<file path="src/rtl/divider_pkg.sv">
// Shared types for the RV32M unsigned divide unit: the machine word and the
// divider's control states.
package divider_pkg;

  localparam int unsigned XLEN = 32;

  typedef logic [XLEN-1:0] rv32i_word;

  typedef enum logic [1:0] {
    IDLE = 2'd0,
    BUSY = 2'd1,
    DONE = 2'd2
  } div_state_t;

endpackage : divider_pkg

</file>
<file path="src/rtl/divider_if.sv">
// Request/response bundle between the execute stage (master) and the divider
// (slave). A request is a one-cycle start with operands; the response is a
// one-cycle div_valid with quotient/remain held until the next result.
import divider_pkg::*;

interface divider_if;

  logic      start;
  rv32i_word a;
  rv32i_word b;
  rv32i_word quotient;
  rv32i_word remain;
  logic      div_valid;

  modport master (
    output start, a, b,
    input  quotient, remain, div_valid
  );

  modport slave (
    input  start, a, b,
    output quotient, remain, div_valid
  );

endinterface : divider_if

</file>
<file path="src/rtl/divider_step.sv">
// One radix-2 restoring iteration: shift {rem,quo} left by one, try to
// subtract the divisor and keep the difference only if it did not go negative.
module divider_step #(
  parameter int unsigned WIDTH = 32
) (
  input  logic [WIDTH-1:0] rem_i,
  input  logic [WIDTH-1:0] quo_i,
  input  logic [WIDTH-1:0] divisor_i,
  output logic [WIDTH-1:0] rem_o,
  output logic [WIDTH-1:0] quo_o
);

  // The partial remainder is always below the divisor, so the shifted value is
  // below 2*divisor and a WIDTH+1 bit difference has an unambiguous sign bit.
  logic [WIDTH:0] rem_shifted;
  logic [WIDTH:0] trial;

  assign rem_shifted = {rem_i, quo_i[WIDTH-1]};
  assign trial       = rem_shifted - {1'b0, divisor_i};

  // Restore or commit the trial subtraction and shift in the quotient bit.
  // NOTE: every output of a combinational block is assigned on every path
  // (defaults first, or a full if/else as here); a path that leaves one
  // unassigned makes synthesis infer a latch.
  always_comb begin
    if (!trial[WIDTH]) begin
      rem_o = trial[WIDTH-1:0];
      quo_o = {quo_i[WIDTH-2:0], 1'b1};
    end else begin
      rem_o = rem_shifted[WIDTH-1:0];
      quo_o = {quo_i[WIDTH-2:0], 1'b0};
    end
  end

endmodule : divider_step

</file>
<file path="src/rtl/divider.sv">
// Iterative unsigned divider for RV32M DIVU/REMU. One quotient bit per clock;
// a result appears 33 cycles after an accepted start (1 cycle for b == 0,
// which returns all-ones / dividend as RISC-V requires).
import divider_pkg::*;

module divider #(
  parameter int unsigned WIDTH = XLEN
) (
  input  logic      clk,
  input  logic      rst,
  divider_if.slave  bus
);

  localparam int unsigned           CNT_W = $clog2(WIDTH);
  localparam logic [CNT_W-1:0]      LAST_ITER = CNT_W'(WIDTH - 1);

  div_state_t       state_q, state_d;
  logic [WIDTH-1:0] rem_q, rem_d;          // partial remainder accumulator
  logic [WIDTH-1:0] quo_q, quo_d;          // dividend in, quotient out
  logic [WIDTH-1:0] divisor_q, divisor_d;  // operand b held for the whole op
  logic [CNT_W-1:0] cnt_q, cnt_d;          // iterations already performed
  logic [WIDTH-1:0] quotient_q, quotient_d;
  logic [WIDTH-1:0] remain_q, remain_d;
  logic             valid_q, valid_d;

  logic [WIDTH-1:0] step_rem;
  logic [WIDTH-1:0] step_quo;

  divider_step #(.WIDTH(WIDTH)) u_step (
    .rem_i     (rem_q),
    .quo_i     (quo_q),
    .divisor_i (divisor_q),
    .rem_o     (step_rem),
    .quo_o     (step_quo)
  );

  // Next-state and datapath control. Results are written only on entry to
  // DONE so the outputs stay stable across the following IDLE/BUSY cycles.
  always_comb begin
    state_d    = state_q;
    rem_d      = rem_q;
    quo_d      = quo_q;
    divisor_d  = divisor_q;
    cnt_d      = cnt_q;
    quotient_d = quotient_q;
    remain_d   = remain_q;
    valid_d    = 1'b0;

    unique case (state_q)
      IDLE: begin
        if (bus.start) begin
          divisor_d = bus.b;
          if (bus.b != '0) begin
            rem_d   = '0;
            quo_d   = bus.a;
            cnt_d   = '0;
            state_d = BUSY;
          end else begin
            quotient_d = '1;
            remain_d   = bus.a;
            valid_d    = 1'b1;
            state_d    = DONE;
          end
        end
      end

      BUSY: begin
        rem_d = step_rem;
        quo_d = step_quo;
        cnt_d = cnt_q + CNT_W'(1);
        if (cnt_q == LAST_ITER) begin
          quotient_d = step_quo;
          remain_d   = step_rem;
          valid_d    = 1'b1;
          state_d    = DONE;
        end
      end

      // Any start seen here is dropped; only IDLE accepts requests.
      DONE: state_d = IDLE;

      default: state_d = IDLE;
    endcase
  end

  // State and datapath registers with synchronous reset.
  // NOTE: sequential state uses non-blocking (<=) assignments so every
  // register samples its pre-edge value regardless of statement order.
  // NOTE: there is no memory array here, so every register is cleared on
  // reset; a reset mid-operation therefore drops the result silently.
  always_ff @(posedge clk) begin
    if (rst) begin
      state_q    <= IDLE;
      rem_q      <= '0;
      quo_q      <= '0;
      divisor_q  <= '0;
      cnt_q      <= '0;
      quotient_q <= '0;
      remain_q   <= '0;
      valid_q    <= 1'b0;
    end else begin
      state_q    <= state_d;
      rem_q      <= rem_d;
      quo_q      <= quo_d;
      divisor_q  <= divisor_d;
      cnt_q      <= cnt_d;
      quotient_q <= quotient_d;
      remain_q   <= remain_d;
      valid_q    <= valid_d;
    end
  end

  assign bus.quotient  = quotient_q;
  assign bus.remain    = remain_q;
  assign bus.div_valid = valid_q;

endmodule : divider

</file>
<file path="src/flat_wrapper.sv">
// flat-port wrapper written by rule: the top's interface ports become plain ports
module divider_flat 
#(
  parameter int unsigned WIDTH = XLEN
)
  (clk, rst, bus_start, bus_a, bus_b, bus_quotient, bus_remain, bus_div_valid);
  divider_if bus_i ();
  input  logic clk;
  input  logic rst;
  input wire logic [$bits(bus_i.start)-1:0] bus_start;
  input wire logic [$bits(bus_i.a)-1:0] bus_a;
  input wire logic [$bits(bus_i.b)-1:0] bus_b;
  output wire logic [$bits(bus_i.quotient)-1:0] bus_quotient;
  output wire logic [$bits(bus_i.remain)-1:0] bus_remain;
  output wire logic [$bits(bus_i.div_valid)-1:0] bus_div_valid;
  assign bus_i.start = bus_start;
  assign bus_i.a = bus_a;
  assign bus_i.b = bus_b;
  assign bus_quotient = bus_i.quotient;
  assign bus_remain = bus_i.remain;
  assign bus_div_valid = bus_i.div_valid;
  divider #(.WIDTH(WIDTH)) u_core (.clk(clk), .rst(rst), .bus(bus_i));
endmodule
</file>
<file path="config.mk">
export PLATFORM = asap7
export DESIGN_NAME = divider_flat
export DESIGN_NICKNAME = d
export VERILOG_FILES = /design/src/rtl/divider_pkg.sv /design/src/rtl/divider_if.sv /design/src/rtl/divider_step.sv /design/src/rtl/divider.sv /design/src/flat_wrapper.sv
export SDC_FILE = /design/constraint.sdc
export NUM_CORES = 1
export LEC_CHECK = 0
export BUFFER_PORTS_ARGS = -buffer_cell BUFx2_ASAP7_75t_R
export CAP_MARGIN = 10
export CORE_MARGIN = 1
export CORE_UTILIZATION = 64
export CORNER = TC
export CTS_CLUSTER_DIAMETER = 25
export DETAILED_ROUTE_END_ITERATION = 10
export GPL_TIMING_DRIVEN = 0
export PLACE_DENSITY = 0.88
export SYNTH_ARGS = -nofsm -noshare
export SYNTH_HDL_FRONTEND = slang
export SYNTH_SLANG_ARGS = --single-unit
</file>
<file path="constraint.sdc">
# times in ps, capacitances in fF
create_clock -name clk -period 1280 [get_ports clk]
set_clock_uncertainty 5 [all_clocks]
set_input_delay 128 -clock clk [delete_from_list [all_inputs] [get_ports clk]]
set_output_delay 128 -clock clk [all_outputs]
set_load 5 [all_outputs]
</file>
## Word-level counts from Yosys, hierarchy flattened

Index checks and enable logic that the tools add are counted.

| storage, ports and cells | value |
|---|---|
| logic and storage cells | 50 |
| output and inout bits | 65 |
| input port bits | 67 |
| register bits after elaboration | 168 |

| cells by class | value |
|---|---|
| equality and inequality tests | 6 |
| reduce and logical (&&, ||, !) cells | 7 |
| mux-type cells | 27 |
| add/subtract/negate cells | 2 |

Operators with widths:

| kind | count |
|---|---|
| $mux W32 | 11 |
| $pmux W32 S2 | 4 |
| $sub A33 B32 Y33 | 1 |
| $reduce_bool A32 Y1 | 1 |
| $mux W5 | 2 |
| $pmux W5 S2 | 1 |
| $mux W2 | 3 |
| $add A5 B1 Y5 const B | 1 |
| $eq A5 B5 Y1 const B | 1 |
| $mux W1 | 4 |
| $ne A2 B1 Y1 const B | 2 |
| $ne A2 B2 Y1 const B | 2 |
| $pmux W2 S2 | 1 |
| $reduce_and A2 Y1 | 2 |
| $reduce_and A4 Y1 | 1 |
| $reduce_and A3 Y1 | 1 |
| $eq A2 B1 Y1 const B | 1 |
| $logic_not A2 Y1 | 1 |
| $pmux W1 S2 | 1 |
| $reduce_bool A2 Y1 | 1 |

## Longest topological paths before layout

Gate-level depths: netlist (run 1).

| depth | value |
|---|---|
| word-level depth | 4 |
| mapped depth | 13 |
| gate-level depth less buffers | 12 |

## Cells and area by module

From an unflattened synthesis (run 1), not the netlist that was laid out.

| unflattened totals | value |
|---|---|
| cells, all modules | 1,329 |
| area, all modules | 165.629 um^2 |

By module, submodules not included:

| module | area an instance (um^2) | sequential area each (um^2) | cells each | instances |
|---|---|---|---|---|
| divider | 113.374 | 48.989 | 842 | 1 |
| divider_step | 52.255 | 0.000 | 487 | 1 |

## Worst setup path before layout (run 1)

Ideal clock, no wire load.

| path | value |
|---|---|
| path type | register -> register |
| start point | reg u_core.divisor_q[0] |
| end point | reg u_core.rem_q[11] |
| cell stages (with the launch flop) | 14 |
| path slack | 819.4 ps |
| period minus slack after synthesis | 460.6 ps |
| buffers on the path | 1 |
| setup time | 18.0 ps |
| data arrival time | 437.7 ps |
| required time | 1,257.0 ps |
| cells stage by stage | DFFHQNx1 > INVx1 > AND2x2 > FAx1 > AO21x1 > AO22x1 > AO211x2 > AO221x2 > AO221x2 > XOR2x2 > BUFx6f > OR3x1 > AND3x1 > OA21x2 |

| on the way | value |
|---|---|
| cells in the longest elaborated chain, start to end | 3 |

RTL lines:

| item | line | source |
|---|---|---|
| from (decl) | divider.sv:20 | `logic [WIDTH-1:0] divisor_q, divisor_d;` |
| from (signal assigned) | divider.sv:105 | `divisor_q <= divisor_d;` |
| $sub A33 B32 Y33 | divider_step.sv:19 | `assign trial = rem_shifted - {1'b0, divisor_i};` |
| $mux W32 | divider_step.sv:26 | `if (!trial[WIDTH]) begin` |
| $pmux W32 S2 | divider.sv:49 | `unique case (state_q)` |
| to (signal assigned) | divider.sv:103 | `rem_q <= rem_d;` |
| to (decl) | divider.sv:18 | `logic [WIDTH-1:0] rem_q, rem_d;` |

No other way between the ends.
A chain may end at the register's enable or synchronous reset.

## Worst setup path after layout (run 1)

| path | value |
|---|---|
| start point | reg u_core.divisor_q[0] |
| end point | reg u_core.rem_q[18] |

The elaborated chain is that of the path after synthesis.

==> results.cfg, run 1 <==
[synth]
synth_top_flop_cell = DFFHQNx1
synth_top_area_share_pct = 32.1
syn-cell-area_sq_um = 153
ys_seq_area_share_pct = 32.1
syn_inst = 1169
synth_comb_area_leader = compound AO/OA/AOI/OAI gates
ys_types = 48
synth_adder_area_share_pct = 1.37
yosysTopAreaCell = DFFHQNx1
synth-compound-area-share_pct = 32.1
async_flop_share_pct = 0
ys_seq_elements = 168
synthesis.nets = 1237
ys_warn_count = 1
yosys.area_share.simple_pct = 20.7
synth-xor-area-share_pct = 6.03
syn_avg_cell_area_sq_um = 0.131
synthTopCellsByArea = DFFHQNx1, AOI211x1, OA211x2, NAND2x1, AND2x2

[die]
die_x_um = 17.4
core_sq_um = 233
rows = 56
die-area_sq_um = 304
initial_core_util_pct = 65.6
ios = 132
fp.dieH_um = 17.4

[clock_network]
htreeDepth = 4
postCtsHoldBufs = 0
root_buffer = BUFx4
clock-sinks = 168
cts_tree = done
clk_path_buf_depth = 2
clock_latency_ps = 88
cts_resized = 0
cts_setup_buffers = 0
cts.clk_slew.worst_paths_ps = 22
cts_made_buffers = 17

[sta]
fmax_mhz = 1930
slew_headroom_pct = 72.8
min_period_ps = 519
tightest_slew_ps = 86.9
tns_ps = 0
setup_viol = 0
finalHoldViolations = 0
rsz0062_at_grt = no
finalCritPeriodShare_pct = 40.5
finalMaxSlewViolations = 0

[global_route]
grt_pass1_wl_um = 5510
grt_most_used_layer = M2
overflow = 0
grt_pass1_vias = 10880
grt_use_m4_pct = 3.86
globalRoutem2Util_pct = 31.6
grtUsagem3_pct = 30.0
grt_max_degree = 21
grtUsageTotal_pct = 14.1

[place]
hpwl_um = 2810
post-place-cells = 1411
gp_congestion = 0.621
placed_area_sq_um = 165
io_buffers = 130

[cells_and_area]
area_delta_synth_final_pct = 13.2
fin_cells = 1443
n_antenna_cell = 0
drive_above_1_share_pct = 43.7
final_cell_area_sq_um = 173
nets = 1386

[power]
p_leak_nw = 151
p_per_area_mw_per_mm2 = 3420
vdd_drop_max_mv = 1.60
power_mw = 0.592

[route]
dr.pass1.iters = 5
drtIter0Drc = 327
wl_m3_um = 1810
drt-total-wl_um = 3600
route.detailed.drc = 0
vias = 11865
drt-m2-wl_um = 1210
avgRoutedWirePerCell_um = 2.49
ant_nets = 0
viasPerCell = 8.22
m4WireLength_um = 467

[setup_path]
cp-end-kind = flip-flop
crit_required_ps = 1347
cp_common_cell = AO221x2
cp-start-kind = flip-flop
cpPeakStageDelay_ps = 66
cp_max_fo = 10
path_class = reg -> reg
worstPathCellList = INVx1 > AND2x2 > FAx1 > AO21x1 > AO22x1 > AO211x2 > AO221x2 > AO221x2 > XOR2x2 > BUFx6f > OR3x1 > AND3x1 > OA21x2
slowest_stage = DFFHQNx1
critPathArrivalTime_ps = 586

[min_path]
worstHoldPathType = reg -> reg

[run]
max_cap_viol_count = 0

[outcome]
status = finished clean
path summary, 6_finish.rpt:
check                     startpoint                       to  slack (ps)  cells past startpoint
min reg2reg  u_core.bus.quotient[26]  u_core.bus.quotient[26]          53                      1
max              u_core.divisor_q[0]         u_core.rem_q[18]         761                     13
min          u_core.bus.quotient[26]  u_core.bus.quotient[26]          53                      1
max reg2reg      u_core.divisor_q[0]         u_core.rem_q[18]         761                     13
cell type report:
class / instances / area (sq um)
buffer: 82 / 6.55
multi-input combinational: 799 / 91.9
inverter: 120 / 5.29
timing repair buffer: 130 / 9.48
clock buffer: 17 / 3.37
clock inverter: 15 / 4.10
fill: 1086 / 59.8
sequential: 168 / 49.0
tap: 112 / 3.27
Yosys cell counts (all sizes together) (3+ instances only):
cell	instances
INV	120
AO22	9
NOR2	8
AOI21	24
OR5	4
XNOR2	49
NAND3	15
MAJ	14
BUF	82
DFFHQN	168
OR4	13
AO221	10
AO211	3
XOR2	8
OA211	85
OAI21	19
OA21	63
OA22	4
AND2	89
AOI221	18
OR3	29
AOI211	66
AND4	8
AO21	73
OR2	15
AO32	6
AND3	59
NAND2	97
routing by layer:
metal  share of wire (%)  vias to the layer above
M6                     0                        0
M7                     0                        -
M4                    13                      125
M1                     -                     4417
M5                   3.0                        0
M3                    50                      947
M2                    34                     6376
registers in the layout, indices dropped and copies added (netlist names):
register	count
u_core.cnt_q	5
u_core.divisor_q	32
u_core.state_q	2
u_core.quo_q	32
u_core.bus.remain	32
u_core.rem_q	32
u_core.bus.quotient	32
u_core.bus.div_valid	1
logic make-up (layout without fill, tap and decap cells):
group                      Yosys count  count (layout)
AOI/OAI and AO/OA                  387             387
buffers and inverters              202             364
xor gates and xnor gates            57              57
and+or+nand+nor                    340             340
adders and majority gates           15              15
DFF                                168             168
report_power, final:
| group | switching, mW | total, mW | leakage, nW | internal [mW] |
|---|---|---|---|---|
| Combinational | 0.131 | 0.248 | 105 | 0.117 |
| Clock | 0.0797 | 0.146 | 8.06 | 0.0661 |
| Sequential | 0.0172 | 0.198 | 37.7 | 0.180 |
| Total | 0.228 | 0.592 | 151 | 0.364 |
per-stage QoR:
stage	setup slack, ps	util, %	hold WS (ps)
floorplan	819	-	51.4
global placement	767	71.1	53.2
detailed placement	766	71.1	53.0
CTS	767	74.3	53.7
global route	752	74.3	55.3
finish	761	74.3	52.9
layout by cell type (no fill, tap or decap), drive strengths merged, types with 2 or more instances in the layout:
cell type / count
OR2: 15
NAND2: 97
OA222: 2
AO22: 9
DFFHQN: 168
AND3: 59
OA211: 85
AO21: 73
AND5: 2
CKINVDC: 10
AOI221: 18
AND2: 89
OAI21: 19
AOI211: 66
OR3: 29
MAJ: 14
NOR2: 8
INV: 125
XNOR2: 49
OAI22: 2
AO221: 10
OA31: 2
AOI21: 24
OA21: 63
OR4: 13
AO32: 6
AND4: 8
NAND3: 15
AO211: 3
OA22: 4
XOR2: 8
BUF: 229
OR5: 4
critical path: cells and delay by family, from the launching register on:
family | cells | cell delay, ps
buffers and inverters | 2 | 52
AOI/OAI and AO/OA | 6 | 214
DFF | 1 | 66
adders and majority gates | 1 | 24
and+or+nand+nor | 3 | 77
xor gates and xnor gates | 1 | 60
(Power assumes the default switching activity.)
==> inputs of run 2 (changes only) <==
CORE_UTILIZATION = 54   (was 64)
PLACE_DENSITY = 0.79   (was 0.88)
clock period = 430 ps   (was 1280 ps; I/O delays follow)
==> results.cfg, run 2 (synthesis gave the netlist of run 1 again) <==
[outcome]
status = complete, but fails checks
violations = negative setup slack

[setup_path]
r2r_start = u_core.divisor_q[0]
cp-end-kind = flip-flop
ff2ff_path_depth = 13
critPathArrivalTime_ps = 537
r2r_slack_ps = -32
cp_max_fo = 5
path_class = reg -> reg
cp-start-kind = flip-flop
crit_required_ps = 505
reg2reg_to = u_core.rem_q[21]

[die]
ios = 132
die-area_sq_um = 354
rows = 61
core_sq_um = 276
die_x_um = 18.8
initial_core_util_pct = 55.4
fp.dieH_um = 18.8

[cells_and_area]
fill_cells = 1391
n_antenna_cell = 0
multi_input_area_sq_um = 92.3
final_cell_area_sq_um = 181
final_common_cell = BUFx2
fin_cells = 1560
drive_above_1_share_pct = 48.8
regArea_sq_um = 49.0
area_delta_synth_final_pct = 18.5
mostFrequentLayoutCells = BUFx2, DFFHQNx1, INVx1
nets = 1494

[clock_network]
cts.clk_slew.worst_paths_ps = 20
clock_latency_ps = 90
cts_tree = done
clock-sinks = 168
htreeDepth = 4
cts_made_buffers = 17
clk_path_buf_depth = 2
root_buffer = BUFx4

[global_route]
grtUsageTotal_pct = 12.3
grt_pass1_vias = 11109
grt_max_degree = 19
grt_pass1_wl_um = 5630
overflow = 0

[place]
hpwl_um = 2850
gp_congestion = 0.607
post-place-cells = 1421
io_buffers = 130
placed_area_sq_um = 166

[sta]
tns_ps = -1624
setup_viol = 66
tightest_slew_ps = 85.2
finalCritPeriodShare_pct = 108
fmax_mhz = 2160
layout_setup_ws_ps = -32.4
slew_headroom_pct = 73.4
min_period_ps = 462
rsz0062_at_grt = yes
hold_slack_ps = 3.08
finalHoldViolations = 0
finalMaxSlewViolations = 0

[power]
power_mw = 1.79
p_leak_nw = 160
p_per_area_mw_per_mm2 = 9860
vdd_drop_max_mv = 3.93

[route]
vias = 12107
dr.pass1.iters = 6
route.detailed.drc = 0
drtIter0Drc = 301
avgRoutedWirePerCell_um = 2.37
ant_nets = 0
viasPerCell = 7.76
drt-total-wl_um = 3690

[min_path]
hold_end = u_core.quo_q[2]
hp-start = bus_a[2]
worstHoldPathType = in -> reg
worstHoldPathCells = 4

[run]
max_cap_viol_count = 0
[run 2: cell count changes in the layout (fill, tap and decap cells not counted), sizes merged]
cell and delta:
INV +3, BUF +108, CKINVDC -4
[run 2: area by class of cell]
cell class | instances | share of cell area [%]
multi-input combinational | 799 | 51.0
sequential | 168 | 27.1
timing repair buffer | 238 | 9.82
buffer | 82 | 3.72
inverter | 120 | 2.92
tap | 122 | 1.97
clock buffer | 17 | 1.86
clock inverter | 14 | 1.67
[run 2: critical path, stage by stage (launching register included)]
cell,delay (ps)
DFFHQNx1,56
INVx1,16
AND2x2,24
FAx1,22
AO21x1,31
AO22x2,30
AO211x2,26
AO221x2,38
AO221x2,41
XOR2x2,45
BUFx6f,28
OR4x2,42
AND3x1,21
OA21x2,24
[run 2: worst max-delay path by stage]
stage                           endpoint  cells past startpoint           startpoint
floorplan               u_core.rem_q[11]                     13  u_core.divisor_q[0]
global placement        u_core.rem_q[25]                     13  u_core.divisor_q[0]
detailed placement      u_core.rem_q[25]                     13  u_core.divisor_q[0]
CTS                     u_core.rem_q[25]                     13  u_core.divisor_q[0]
global route        u_core.bus.remain[1]                     13  u_core.divisor_q[0]
finish                  u_core.rem_q[21]                     13  u_core.divisor_q[0]
[run 2: routing by layer]
metal  up-vias  wire, um  GRT usage, %
M3         789      1830          25.4
M5           0        94          2.85
M1        4632         -             -
M6           0         0             0
M2        6585      1360          28.7
M4         101       406          2.58
M7           -         0             0
[run 2: per-stage QoR]
stage               setup WS [ps]  utilization, %
floorplan                   -27.6               -
global placement            -68.0            60.2
detailed placement          -73.4            60.2
CTS                         -27.7            64.6
global route                -45.5            65.6
finish                      -32.4            65.6
[run 2: power by group]
group | internal [mW] | total, mW | switching, mW
logic | 0.386 | 0.785 | 0.399
clock network | 0.190 | 0.412 | 0.222
registers | 0.537 | 0.588 | 0.0506
[run 2: what timing repair did]
action / CTS / global route
endpoints found under the hold margin: 52 / 37
gates cloned: 2 / 0
pin swaps: 43 / 12
setup buffers: 9 / 2
hold buffers: 63 / 32
endpoints found under the setup margin: 66 / 66
resized for setup: 16 / 5
==> inputs of run 3 (changes only) <==
CORE_UTILIZATION = 64   (was 54)
PLACE_DENSITY = 0.88   (was 0.79)
clock period = 594 ps   (was 430 ps; I/O delays follow)
==> results.cfg, run 3 (synthesis gave the netlist of run 1 again) <==
[outcome]
status = finished clean

[global_route]
grt_max_degree = 21
grt_most_used_layer = M2
overflow = 0
grt_pass1_wl_um = 5560
grt_use_m4_pct = 3.98
grtUsageTotal_pct = 14.3
grtUsagem3_pct = 30.3
globalRoutem2Util_pct = 31.6
grt_pass1_vias = 11019

[sta]
finalCritPeriodShare_pct = 87.3
tns_ps = 0
hold_slack_ps = 4.44
min_period_ps = 519
layout_setup_ws_ps = 75.5
fmax_mhz = 1930
setup_viol = 0
rsz0062_at_grt = no
finalMaxSlewViolations = 0
slew_headroom_pct = 73.1
finalHoldViolations = 0
tightest_slew_ps = 86.0

[power]
p_leak_nw = 153
p_clk_share_pct = 24.6
power_mw = 1.28
vdd_drop_max_mv = 3.45
intPower_mw = 0.786
sw_frac_of_total_pct = 38.5
p_per_area_mw_per_mm2 = 7290
power_frac_comb_pct = 42.1
p_sw_mw = 0.492
p_seq_share_pct = 33.3

[cells_and_area]
mostFrequentLayoutCells = BUFx2, DFFHQNx1, INVx1
final_core_util_pct = 75.3
drive_above_1_share_pct = 45.0
n_antenna_cell = 0
final_cell_area_sq_um = 175
fin_cells = 1474
final_common_cell = BUFx2
nets = 1417
fill_cells = 1070
area_delta_synth_final_pct = 14.7

[die]
die-area_sq_um = 304
rows = 56
die_x_um = 17.4
initial_core_util_pct = 65.6
ios = 132
fp.dieH_um = 17.4
core_sq_um = 233

[place]
gp_congestion = 0.621
post-place-cells = 1411
place_ws_ps = 87.8
placed_area_sq_um = 165
hpwl_um = 2810
io_buffers = 130

[route]
drt-total-wl_um = 3620
viasPerCell = 8.06
route.detailed.drc = 0
vias = 11883
drtIter0Drc = 325
dr.pass1.iters = 5
avgRoutedWirePerCell_um = 2.45
ant_nets = 0

[clock_network]
cts_made_buffers = 17
clock-sinks = 168
htreeDepth = 4
clk_path_buf_depth = 2
clock_latency_ps = 89
cts_tree = done
root_buffer = BUFx4
cts_resized = 0
cts.clk_slew.worst_paths_ps = 20
cts_setup_buffers = 0

[setup_path]
reg2reg_to = u_core.rem_q[18]
cpPeakStageDelay_ps = 66
path_class = reg -> reg
critPathArrivalTime_ps = 586
slowest_stage = DFFHQNx1
worstPathCellList = INVx1 > AND2x2 > FAx1 > AO21x1 > AO22x1 > AO211x2 > AO221x2 > AO221x2 > XOR2x2 > BUFx6f > OR3x1 > AND3x1 > OA21x2
r2r_slack_ps = 75
crit_required_ps = 661
cp_common_cell = AO221x2
cp-start-kind = flip-flop
ff2ff_path_depth = 13
cp-end-kind = flip-flop
cp_max_fo = 10
r2r_start = u_core.divisor_q[0]

[min_path]
worstHoldPathType = in -> reg
hp-start = bus_b[31]
hold_end = u_core.divisor_q[31]
worstHoldPathCells = 2

[run]
max_cap_viol_count = 0
## run 3: cell types whose count changed in the layout (fill, tap and decap cells not counted), moves of 3 or more
cell,before,now
CKINVDCx8,1,4
BUFx2,297,234
AO21x2,10,0
BUFx3,10,3
AO21x1,63,73
BUFx6f,11,4
## run 3: power groups by stage
stage                     Sequential (mW)  Clock (mW)  Combinational (mW)
after global routing                0.428       0.324               0.555
after floorplan                     0.432           0               0.450
after global placement              0.438           0               0.521
final                               0.426       0.314               0.538
after detailed placement            0.438           0               0.526
after CTS                           0.426       0.313               0.533
## run 3: worst max-delay path, delay by kind of cell (launching register included)
kind,cells,cell delay (ps)
and+or+nand+nor,3,77
xor gates and xnor gates,1,61
DFF,1,66
adders and majority gates,1,23
AOI/OAI and AO/OA,6,213
buffers and inverters,2,52
## run 3: repair_timing
action	in CTS	in global routing
setup endpoints to repair	0	0
hold endpoints to repair	28	3
hold buffers	28	3
## run 3: per-layer routing
metal  up-vias  wire (um)
M7           -          0
M6           0          0
M5           0        114
M4         126        482
M3         976       1810
M2        6302       1210
M1        4479          -
## run 3: worst max-delay path by stage
stage | startpoint | to | slack (ps)
after global routing | u_core.divisor_q[0] | u_core.rem_q[18] | 66
after detailed placement | u_core.divisor_q[0] | u_core.bus.remain[25] | 88
final | u_core.divisor_q[0] | u_core.rem_q[18] | 75
after CTS | u_core.divisor_q[0] | u_core.rem_q[18] | 81
after global placement | u_core.divisor_q[0] | u_core.rem_q[16] | 89
after floorplan | u_core.divisor_q[0] | u_core.rem_q[11] | 133
## run 3: area by class of cell
cell class | instances | area, sq um | area share, %
Multi-Input combinational cell | 799 | 91.9 | 52.4
Sequential cell | 168 | 49.0 | 28.0
Timing Repair Buffer | 161 | 11.7 | 6.70
Buffer | 82 | 6.55 | 3.74
Inverter | 120 | 5.29 | 3.02
Clock inverter | 15 | 4.10 | 2.34
Clock buffer | 17 | 3.37 | 1.92
Tap cell | 112 | 3.27 | 1.86
